<file path="src/rtl/mem_port_arbiter_if.sv">
// Bus bundle between the fetch/load-store requesters, the arbiter and the memory.
// The arbiter takes the slave view; the requesters and memory model take the master view.
interface mem_port_arbiter_if #(
  parameter int ADDR_W = 8,
  parameter int DATA_W = 16
);
  logic              if_req;
  logic [ADDR_W-1:0] if_addr;
  logic              if_ack;
  logic [DATA_W-1:0] if_rdata;

  logic              ls_req;
  logic              ls_we;
  logic [ADDR_W-1:0] ls_addr;
  logic [DATA_W-1:0] ls_wdata;
  logic              ls_ack;
  logic [DATA_W-1:0] ls_rdata;

  logic              mem_en;
  logic              mem_we;
  logic [ADDR_W-1:0] mem_addr;
  logic [DATA_W-1:0] mem_wdata;
  logic [DATA_W-1:0] mem_rdata;

  logic              busy;

  modport slave (
    input  if_req, if_addr, ls_req, ls_we, ls_addr, ls_wdata, mem_rdata,
    output if_ack, if_rdata, ls_ack, ls_rdata,
    output mem_en, mem_we, mem_addr, mem_wdata, busy
  );

  modport master (
    output if_req, if_addr, ls_req, ls_we, ls_addr, ls_wdata, mem_rdata,
    input  if_ack, if_rdata, ls_ack, ls_rdata,
    input  mem_en, mem_we, mem_addr, mem_wdata, busy
  );
endinterface

</file>
<file path="src/rtl/mem_port_arbiter.sv">
// Round-robin arbiter sharing one single-port memory between instruction fetch
// and load/store; one transaction at a time, IDLE -> ACCESS -> DONE.
module mem_port_arbiter #(
  parameter int ADDR_W      = 8,
  parameter int DATA_W      = 16,
  parameter int WAIT_CYCLES = 2
) (
  input logic               clk,
  input logic               rst,
  mem_port_arbiter_if.slave bus
);

  typedef enum logic [1:0] {
    IDLE   = 2'd0,
    ACCESS = 2'd1,
    DONE   = 2'd2
  } state_t;

  localparam logic [3:0] CNT_LOAD = 4'(WAIT_CYCLES - 1);

  state_t            state_q;
  logic [3:0]        cnt_q;
  logic              lastLs_q;
  logic              grantLs_q;
  logic              we_q;
  logic [ADDR_W-1:0] addr_q;
  logic [DATA_W-1:0] wdata_q;
  logic [DATA_W-1:0] ifRdata_q;
  logic [DATA_W-1:0] lsRdata_q;
  logic              memEn_q;
  logic              memWe_q;
  logic              busy_q;
  logic              ifAck_q;
  logic              lsAck_q;

  logic              anyReq_d;
  logic              grantLs_d;
  logic              we_d;
  logic [ADDR_W-1:0] addr_d;
  logic [DATA_W-1:0] wdata_d;

  // LS wins when it is the only requester, or on a tie when IF was served last.
  always_comb begin
    anyReq_d  = bus.if_req | bus.ls_req;
    grantLs_d = bus.ls_req & (~bus.if_req | ~lastLs_q);
    addr_d    = grantLs_d ? bus.ls_addr : bus.if_addr;
    we_d      = grantLs_d & bus.ls_we;
    wdata_d   = grantLs_d ? bus.ls_wdata : '0;
  end

  always_ff @(posedge clk or posedge rst) begin
    if (rst) begin
      state_q   <= IDLE;
      cnt_q     <= '0;
      lastLs_q  <= 1'b1;
      grantLs_q <= 1'b0;
      we_q      <= 1'b0;
      addr_q    <= '0;
      wdata_q   <= '0;
      ifRdata_q <= '0;
      lsRdata_q <= '0;
      memEn_q   <= 1'b0;
      memWe_q   <= 1'b0;
      busy_q    <= 1'b0;
      ifAck_q   <= 1'b0;
      lsAck_q   <= 1'b0;
    end else begin
      case (state_q)
        IDLE: begin
          if (anyReq_d) begin
            state_q   <= ACCESS;
            cnt_q     <= CNT_LOAD;
            lastLs_q  <= grantLs_d;
            grantLs_q <= grantLs_d;
            we_q      <= we_d;
            addr_q    <= addr_d;
            wdata_q   <= wdata_d;
            memEn_q   <= 1'b1;
            memWe_q   <= we_d;
            busy_q    <= 1'b1;
          end
        end

        ACCESS: begin
          if (cnt_q == 4'd0) begin
            state_q <= DONE;
            memEn_q <= 1'b0;
            memWe_q <= 1'b0;
            ifAck_q <= ~grantLs_q;
            lsAck_q <= grantLs_q;
            // Only reads refresh the granted port's rdata; stores leave it alone.
            if (!we_q) begin
              if (grantLs_q) begin
                lsRdata_q <= bus.mem_rdata;
              end else begin
                ifRdata_q <= bus.mem_rdata;
              end
            end
          end else begin
            cnt_q <= cnt_q - 4'd1;
          end
        end

        DONE: begin
          state_q <= IDLE;
          ifAck_q <= 1'b0;
          lsAck_q <= 1'b0;
          busy_q  <= 1'b0;
        end

        default: begin
          state_q <= IDLE;
          memEn_q <= 1'b0;
          memWe_q <= 1'b0;
          ifAck_q <= 1'b0;
          lsAck_q <= 1'b0;
          busy_q  <= 1'b0;
        end
      endcase
    end
  end

  assign bus.mem_en    = memEn_q;
  assign bus.mem_we    = memWe_q;
  assign bus.mem_addr  = addr_q;
  assign bus.mem_wdata = wdata_q;
  assign bus.if_ack    = ifAck_q;
  assign bus.ls_ack    = lsAck_q;
  assign bus.if_rdata  = ifRdata_q;
  assign bus.ls_rdata  = lsRdata_q;
  assign bus.busy      = busy_q;

endmodule

</file>
<file path="src/flat_wrapper.sv">
// flat-port wrapper written by rule: the top's interface ports become plain ports
module mem_port_arbiter_flat 
#(
  parameter int ADDR_W      = 8,
  parameter int DATA_W      = 16,
  parameter int WAIT_CYCLES = 2
)
  (clk, rst, bus_if_req, bus_if_addr, bus_ls_req, bus_ls_we, bus_ls_addr, bus_ls_wdata, bus_mem_rdata, bus_if_ack, bus_if_rdata, bus_ls_ack, bus_ls_rdata, bus_mem_en, bus_mem_we, bus_mem_addr, bus_mem_wdata, bus_busy);
  mem_port_arbiter_if #(.ADDR_W(ADDR_W), .DATA_W(DATA_W)) bus_i ();
  input logic clk;
  input logic rst;
  input wire logic [$bits(bus_i.if_req)-1:0] bus_if_req;
  input wire logic [$bits(bus_i.if_addr)-1:0] bus_if_addr;
  input wire logic [$bits(bus_i.ls_req)-1:0] bus_ls_req;
  input wire logic [$bits(bus_i.ls_we)-1:0] bus_ls_we;
  input wire logic [$bits(bus_i.ls_addr)-1:0] bus_ls_addr;
  input wire logic [$bits(bus_i.ls_wdata)-1:0] bus_ls_wdata;
  input wire logic [$bits(bus_i.mem_rdata)-1:0] bus_mem_rdata;
  output wire logic [$bits(bus_i.if_ack)-1:0] bus_if_ack;
  output wire logic [$bits(bus_i.if_rdata)-1:0] bus_if_rdata;
  output wire logic [$bits(bus_i.ls_ack)-1:0] bus_ls_ack;
  output wire logic [$bits(bus_i.ls_rdata)-1:0] bus_ls_rdata;
  output wire logic [$bits(bus_i.mem_en)-1:0] bus_mem_en;
  output wire logic [$bits(bus_i.mem_we)-1:0] bus_mem_we;
  output wire logic [$bits(bus_i.mem_addr)-1:0] bus_mem_addr;
  output wire logic [$bits(bus_i.mem_wdata)-1:0] bus_mem_wdata;
  output wire logic [$bits(bus_i.busy)-1:0] bus_busy;
  assign bus_i.if_req = bus_if_req;
  assign bus_i.if_addr = bus_if_addr;
  assign bus_i.ls_req = bus_ls_req;
  assign bus_i.ls_we = bus_ls_we;
  assign bus_i.ls_addr = bus_ls_addr;
  assign bus_i.ls_wdata = bus_ls_wdata;
  assign bus_i.mem_rdata = bus_mem_rdata;
  assign bus_if_ack = bus_i.if_ack;
  assign bus_if_rdata = bus_i.if_rdata;
  assign bus_ls_ack = bus_i.ls_ack;
  assign bus_ls_rdata = bus_i.ls_rdata;
  assign bus_mem_en = bus_i.mem_en;
  assign bus_mem_we = bus_i.mem_we;
  assign bus_mem_addr = bus_i.mem_addr;
  assign bus_mem_wdata = bus_i.mem_wdata;
  assign bus_busy = bus_i.busy;
  mem_port_arbiter #(.ADDR_W(ADDR_W), .DATA_W(DATA_W), .WAIT_CYCLES(WAIT_CYCLES)) u_core (.clk(clk), .rst(rst), .bus(bus_i));
endmodule
</file>
<file path="config.mk">
export PLATFORM = asap7
export DESIGN_NAME = mem_port_arbiter_flat
export DESIGN_NICKNAME = d
export VERILOG_FILES = /design/src/rtl/mem_port_arbiter_if.sv /design/src/rtl/mem_port_arbiter.sv /design/src/flat_wrapper.sv
export SDC_FILE = /design/constraint.sdc
export NUM_CORES = 1
export LEC_CHECK = 0
export ABC_AREA = 1
export CORE_UTILIZATION = 55
export CORNER = BC
export CTS_CLUSTER_SIZE = 8
export DETAILED_ROUTE_END_ITERATION = 8
export DONT_BUFFER_PORTS = 1
export GPL_ROUTABILITY_DRIVEN = 0
export PLACE_DENSITY = 0.85
export SKIP_LAST_GASP = 1
export SYNTH_ARGS = -nofsm -noshare
export SYNTH_HDL_FRONTEND = slang
export SYNTH_SLANG_ARGS = --single-unit
</file>
<file path="constraint.sdc">
# times in ps, capacitances in fF
create_clock -name clk -period 616 [get_ports clk]
set_input_delay 61.6 -clock clk [delete_from_list [all_inputs] [get_ports clk]]
set_output_delay 61.6 -clock clk [all_outputs]
set_load 0.5 [all_outputs]
</file>
==> metrics.md, run 1 <==
| Metric | Value |
|---|---|
| Run status | finished clean |
| Hold_buf cts | 0 |
| Grt total ovfl | 0 |
| Fmax | roughly 3.8 GHz |
| Maxcap violations | 0 |
| Clock power share | 12.2% |
| Most common cell after layout, fill and taps aside | INVx1 |
| Antenna-violating nets left | 0 |
| Combinational group share of total power | 50.9% |
| Nets | 487 |
| Max IR drop VDD | between 0.004 and 0.005 V |
| CTS H-tree depth | 3 |
| Switching share of power | 47.68% |
| Worst Hold Class | input port to register |
| Share of cells above drive strength 1 | 11.42% |
| NetSw | 0.4245 mW |
| Crit-path max cell delay | 64 ps |
| R2r setup slk | ~350 ps |
| Worst slew pin tran | 223.8 ps |
| Vias in the first global route | 3286 |
| First-pass GRT wire length | 1.602 mm |
| Die area | 148.0 um2 |
| Seq. cell area | 26.54 um2 |
| Chip width | 12.17 um |
| Share of the synthesized area in the top cell type | 46.67% |
| Multi-input gate area | between 20 and 25 um2 |
| Yosys top cell by area | DFFASRHQNx1 |
| Post-Syn Instances | 373 |
| Cts repair resizes | 0 |
| Vias per cell | 6.449 |
| Cell area after layout | 61.21 um2 |
| Cell Chain, Critical Path | NAND2x1, NOR2x2, INVx2, NAND2x2, INVx1, AOI21x1 |
| Largest cells by area after synthesis | DFFASRHQNx1, OAI21x1, NAND3x1 |
| DRT Pass-1 Iters | 3 |
| Critical path class | register to register |
| Root Buffer | BUFx2 |
| P_int | approximately 0.47 mW |
| Worst EP arrival | 299 ps |
| # fillers | 485 |
| RR Endpoint | u_core.cnt_q[0]$_DFFE_PP0P_ |
| Sequential power share | 37.0% |
| Total Power | 0.8903 mW |
| CTS sink count | 70 |
| Netlist cell types | 26 |
| Clock buffer depth | 2 |
| CP top delay family | simple AND/OR/NAND/NOR gates |
| Core ar. | 100.9 um2 |
| Hold Crit Depth | 2 |
| Via total after detailed routing | approximately 3300 |
| Fin. max-slew vios | 0 |
| DR DRC count | 0 |
| Post-Syn Area per Cell | 0.1524 um2 |
| Post-CTS Setup Bufs | 0 |
| Port Buf Inserts | 0 |
| Period utilization | 43.26% |
| Final Hold Viols | 0 |
| Most frequent cells in the layout | INVx1, DFFASRHQNx1, TIEHIx1 |
| Total track usage | between 8 and 9% |
| Final std cells w/o fill | 512 |
| Flops & latches, synth | 70 |
| Yosys warning count | 1 |
| Worst skew pair latency | 46 ps |
| Setup TNS | 0 ps |
| RR Startpoint | u_core.state_q[1]$_DFFE_PP0P_ |
| Num rows | 37 |
| I/O pins | 114 |
| WL/cell | 1.936 um |
| Reg2Reg Depth | 6 |
| Clock-pin slew on the worst setup and hold paths | 25 ps |
| Cell Area, Synth | 56.86 um2 |
| WP data required | roughly 650 ps |
| Final setup viols | 0 |
| Dpl cell area | 59.72 um2 |
| Slowest CP cell | DFFASRHQNx1 |
| Maximum fanout along the worst path | 31 |
| CP Launch Type | register |
| Worst clock skew | 3.459 ps |
| Hold endpoint | u_core.bus.mem_wdata[3]$_DFFE_PP0P_ |
| Post-synthesis sequential area ratio | 46.67% |
| Initial DRC count | 84 |
| Number of CTS-inserted buffers | 9 |
| PwrDens | 14550 nW/um2 |
| Slew headroom | 30.08% |
| Worst setup EP type | register |
| Layout area overhead | 7.641% |
| Initial Util | between 50% and 60% |
| Worst Path Buf+Inv | 2 |
| Ant diodes | 0 |
| Post-Route WL | 991 um |
| P_leak | 24.85 nW |
| RSZ-0062 raised after global routing | no |
| Placed Cells | 497 |
| Largest net degree at the start of global routing | 71 |
| HP Start | bus_ls_wdata[3] |
| CP Depth | 6 |
| CTS tree | built |
| Die Y | 12.17 um |
| CP startpoint | u_core.state_q[1]$_DFFE_PP0P_ |
| Min Tclk post-route | approximately 270 ps |
| DP Wirelength | 752.6 um |
metal layers:
metal	vias to the layer above	track usage, %	wire [um]
M1	1195	-	-
M2	1823	17.05	324
M3	214	16.18	467
M4	70	5.214	135
M5	0	3.502	62
M6	0	0	0
M7	-	0	0
stage by stage:
step	worst slack [ps]	hold slack (ps)	util, %
floorplan	369.9	36.47	-
global placement	359.3	38.32	59.20
detailed placement	355.1	38.62	59.20
CTS	352.4	8.944	60.67
global route	338.5	5.336	60.67
finish	349.5	10.23	60.67
power groups by stage:
stage               Combinational [mW]  Sequential, mW  Clock [mW]
finish                           0.453           0.329       0.108
global route                     0.479           0.334       0.115
CTS                              0.457           0.330       0.110
detailed placement               0.456           0.335           0
global placement                 0.447           0.334           0
floorplan                        0.461           0.325           0
sequential cells by signal, indices dropped and copies added (netlist names):
register,count
u_core.cnt_q,4
u_core.bus.mem_we,1
u_core.bus.busy,1
u_core.bus.if_ack,1
u_core.bus.ls_ack,1
u_core.bus.mem_en,1
u_core.bus.mem_wdata,16
u_core.bus.mem_addr,8
u_core.lastLs_q,1
u_core.bus.if_rdata,16
u_core.bus.ls_rdata,16
u_core.grantLs_q,1
u_core.we_q,1
u_core.state_q,2
final cells by class:
type	instances	share of cell area [%]
tie	70	5.002
tap	74	3.525
clock inverter	2	0.2859
multi-input combinational	191	38.85
inverter	92	6.837
sequential	70	43.35
clock buffer	13	2.144
worst max path at each step:
stage	end	slack (ps)
5_1_grt	u_core.cnt_q[0]$_DFFE_PP0P_	339
3_3_place_gp	u_core.cnt_q[0]$_DFFE_PP0P_	359
4_1_cts	u_core.cnt_q[0]$_DFFE_PP0P_	352
2_1_floorplan	u_core.lastLs_q$_DFFE_PP1P_	370
6_report	u_core.cnt_q[0]$_DFFE_PP0P_	350
3_5_place_dp	u_core.cnt_q[0]$_DFFE_PP0P_	355
cells by family after synthesis:
kind of cell,synth area share (%)
flip-flops,46.67
buffers and inverters,11.44
AO/OA/AOI/OAI,17.31
AND/OR/NAND/NOR,24.51
other,0.07692
synth_stat cells, drive strengths merged:
cell type and count:
NAND3 36, AOI21 6, NOR2 14, OR2 1, OAI21 56, INV 92
TIEHI 1, DFFASRHQN 70, OA21 1, OAI22 16, AND2 1, AO21 2
NAND2 56, NOR3 1, AND3 1, BUF 19
No activity file was read; power rests on OpenSTA's default activity.
==> run 2, diff against run 1 <==
- ABC_AREA: 1 -> 0
- PLACE_DENSITY: 0.85 -> 0.88
- clock period: 616 -> 240 ps (I/O delays scaled with it)
==> metrics.md, run 2 <==
| Metric | Value |
|---|---|
| Run status | finished clean |
| Crit-path max cell delay | 62 ps |
| CP top delay family | simple AND/OR/NAND/NOR gates |
| Worst slew pin tran | 116.8 ps |
| Grt total ovfl | 0 |
| Setup TNS | 0 ps |
| Via total after detailed routing | roughly 3500 |
| RSZ-0062 raised after global routing | no |
| # fillers | 363 |
| Number of CTS-inserted buffers | 9 |
| Most frequent cells in the layout | BUFx2, INVx1, DFFASRHQNx1, TIEHIx1, OA21x2 |
| Fin. max-slew vios | 0 |
| Max IR drop VDD | 0.009301 V |
| Placed Cells | 424 |
| WL/cell | 1.893 um |
| Flops & latches, synth | 70 |
| WP data required | 283 ps |
| CP Depth | 5 |
| DP Wirelength | 675.8 um |
| Share of cells above drive strength 1 | 47.27% |
| Slowest CP cell | DFFASRHQNx1 |
| Dpl cell area | 50.43 um2 |
| Post-synth top flop | DFFASRHQNx1 |
| DRT Pass-1 Iters | 4 |
| Final setup viols | 0 |
| Initial Util | a little under three fifths |
| Chip width | 11.16 um |
| WL M4 | between 100 and 150 um |
| P_leak | about 28 nW |
| Fmax | 4.547 GHz |
| Most common cell after layout, fill and taps aside | BUFx2 |
| Post-synthesis sequential area ratio | 57.49% |
| CP startpoint | u_core.state_q[0]$_DFFE_PP0P_ |
| Worst setup margin | 20.10 ps |
| Total Power | ~2.3 mW |
| Period utilization | between 90% and 100% |
| Clock buffer depth | 2 |
| Maxcap violations | 0 |
| Clock-pin slew on the worst setup and hold paths | 26 ps |
| Share of the synthesized area in the top cell type | 57.49% |
| Final std cells w/o fill | 561 |
| Asr flop ratio synth | 100.0% |
| Worst setup EP type | register |
| RR Endpoint | u_core.bus.if_rdata[8]$_DFFE_PP0P_ |
| Initial DRC count | 94 |
| Cell Chain, Critical Path | INVx3, NAND2x1, OR4x1, OA21x2, BUFx2 |
| Util after Layout | 75.08% |
| Hold_ws | 0.8746 ps |
| I/O pins | 114 |
| Worst Path Buf+Inv | 2 |
| Wl on M2 | 289 um |
| Maximum fanout along the worst path | 16 |
| Vias per cell | slightly above 6 |
| CP Launch Type | register |
| Yosys top cell by area | DFFASRHQNx1 |
| Worst skew pair latency | 46 ps |
| Port Buf Inserts | 0 |
| Slew headroom | 63.49% |
| Worst clock skew | 3.739 ps |
| Reg2Reg Depth | 5 |
| CTS tree | built |
| Cell Area, Synth | 46.16 um2 |
| DR DRC count | 0 |
| Critical path class | register to register |
| Nets | 543 |
| Ant diodes | 0 |
| Vias in the first global route | ~3400 |
| Num rows | 33 |
| Top cells by count, synth | INVx1, DFFASRHQNx1, OA21x2, OR2x2, AO22x1 |
| R2r setup slk | 20 ps |
| Final Hold Viols | 0 |
| Yosys warning count | 1 |
| Largest cells by area after synthesis | DFFASRHQNx1, OA21x2, INVx1 |
| Place WS | 41.02 ps |
| Die area | 124.6 um2 |
| Core ar. | 81.31 um2 |
| Cts repair resizes | 0 |
| Post-Route WL | roughly 1.1 mm |
| PwrDens | 37420 nW/um2 |
| Root Buffer | BUFx2 |
| Layout area overhead | 32.25% |
| Top-count cell post-synth | INVx1 |
| Crit path capture | u_core.bus.if_rdata[8]$_DFFE_PP0P_ |
| Largest net degree at the start of global routing | 36 |
| Die Y | 11.16 um |
| Total track usage | roughly a tenth |
| Worst EP arrival | 263 ps |
| Worst Hold Class | input port to register |
| RR Startpoint | u_core.state_q[0]$_DFFE_PP0P_ |
| M3 routed WL | 544 um |
| Post-Syn Area per Cell | 0.1554 um2 |
| Cell area after layout | 61.05 um2 |
| First-pass GRT wire length | between 1.5 and 2 mm |
| Post-Syn Instances | 297 |
| CTS sink count | 70 |
| Antenna-violating nets left | 0 |
| Min Tclk post-route | ~220 ps |
| Netlist cell types | 27 |
| CTS H-tree depth | 3 |
## run 2: cell types whose count changed after synthesis, sizes merged, moves of 8 or more
cell	change
AO21	+13
NOR2	-14
NAND2	-52
OA21	+35
OR2	+32
AO22	+16
AND2	+9
OAI21	-55
BUF	-8
OA22	+8
INV	-20
NAND3	-36
OAI22	-15
## run 2: cell type report
class | count | area (um2) | share of cell area (%)
clock inverter | 3 | 0.2624 | 0.4299
sequential | 70 | 26.54 | 43.47
timing repair buffer | 124 | 9.142 | 14.97
inverter | 72 | 3.193 | 5.230
tie | 70 | 3.062 | 5.016
multi-input combinational | 143 | 15.40 | 25.22
tap | 66 | 1.925 | 3.153
clock buffer | 13 | 1.531 | 2.508
## run 2: power breakdown
| part | internal, mW | switching (mW) | total, mW |
|---|---|---|---|
| sequential | 0.753 | 0.0919 | 0.845 |
| combinational | 0.636 | 0.480 | 1.12 |
| clock | 0.161 | 0.163 | 0.324 |
| total | 1.55 | 0.735 | 2.28 |
## run 2: worst min-delay path by stage
stage | from | end | cells after the start
final | bus_ls_wdata[12] | u_core.bus.mem_wdata[12]$_DFFE_PP0P_ | 3
after global routing | bus_ls_wdata[12] | u_core.bus.mem_wdata[12]$_DFFE_PP0P_ | 3
after CTS | bus_if_addr[6] | u_core.bus.mem_addr[6]$_DFFE_PP0P_ | 2
after detailed placement | bus_ls_wdata[8] | u_core.bus.mem_wdata[8]$_DFFE_PP0P_ | 1
after global placement | bus_ls_wdata[7] | u_core.bus.mem_wdata[7]$_DFFE_PP0P_ | 1
after floorplan | bus_ls_wdata[0] | u_core.bus.mem_wdata[0]$_DFFE_PP0P_ | 1
## run 2: tightest hold or removal path, stage by stage
cell    delay (ps)
BUFx2           10
AO22x1          14
BUFx2           13
## run 2: what timing repair did
item | in CTS | in global routing
setup buffers | 0 | 0
setup endpoints to repair | 0 | 0
hold buffers | 101 | 20
hold endpoints to repair | 93 | 18
## run 2: cells by family (layout without fill, tap and decap cells)
logic type | count (synthesis) | in the layout | synth area share, %
other cells | 1 | 70 | 0.09476
flops | 70 | 70 | 57.49
simple gates | 62 | 62 | 13.77
buf+inv | 83 | 212 | 9.065
compound gates | 81 | 81 | 19.58
## run 2: metal layers
layer	track usage (%)	share of wire, %
M7	0	0
M6	0	0
M5	4.282	7.5
M4	3.799	14
M3	22.47	51
M2	19.65	27
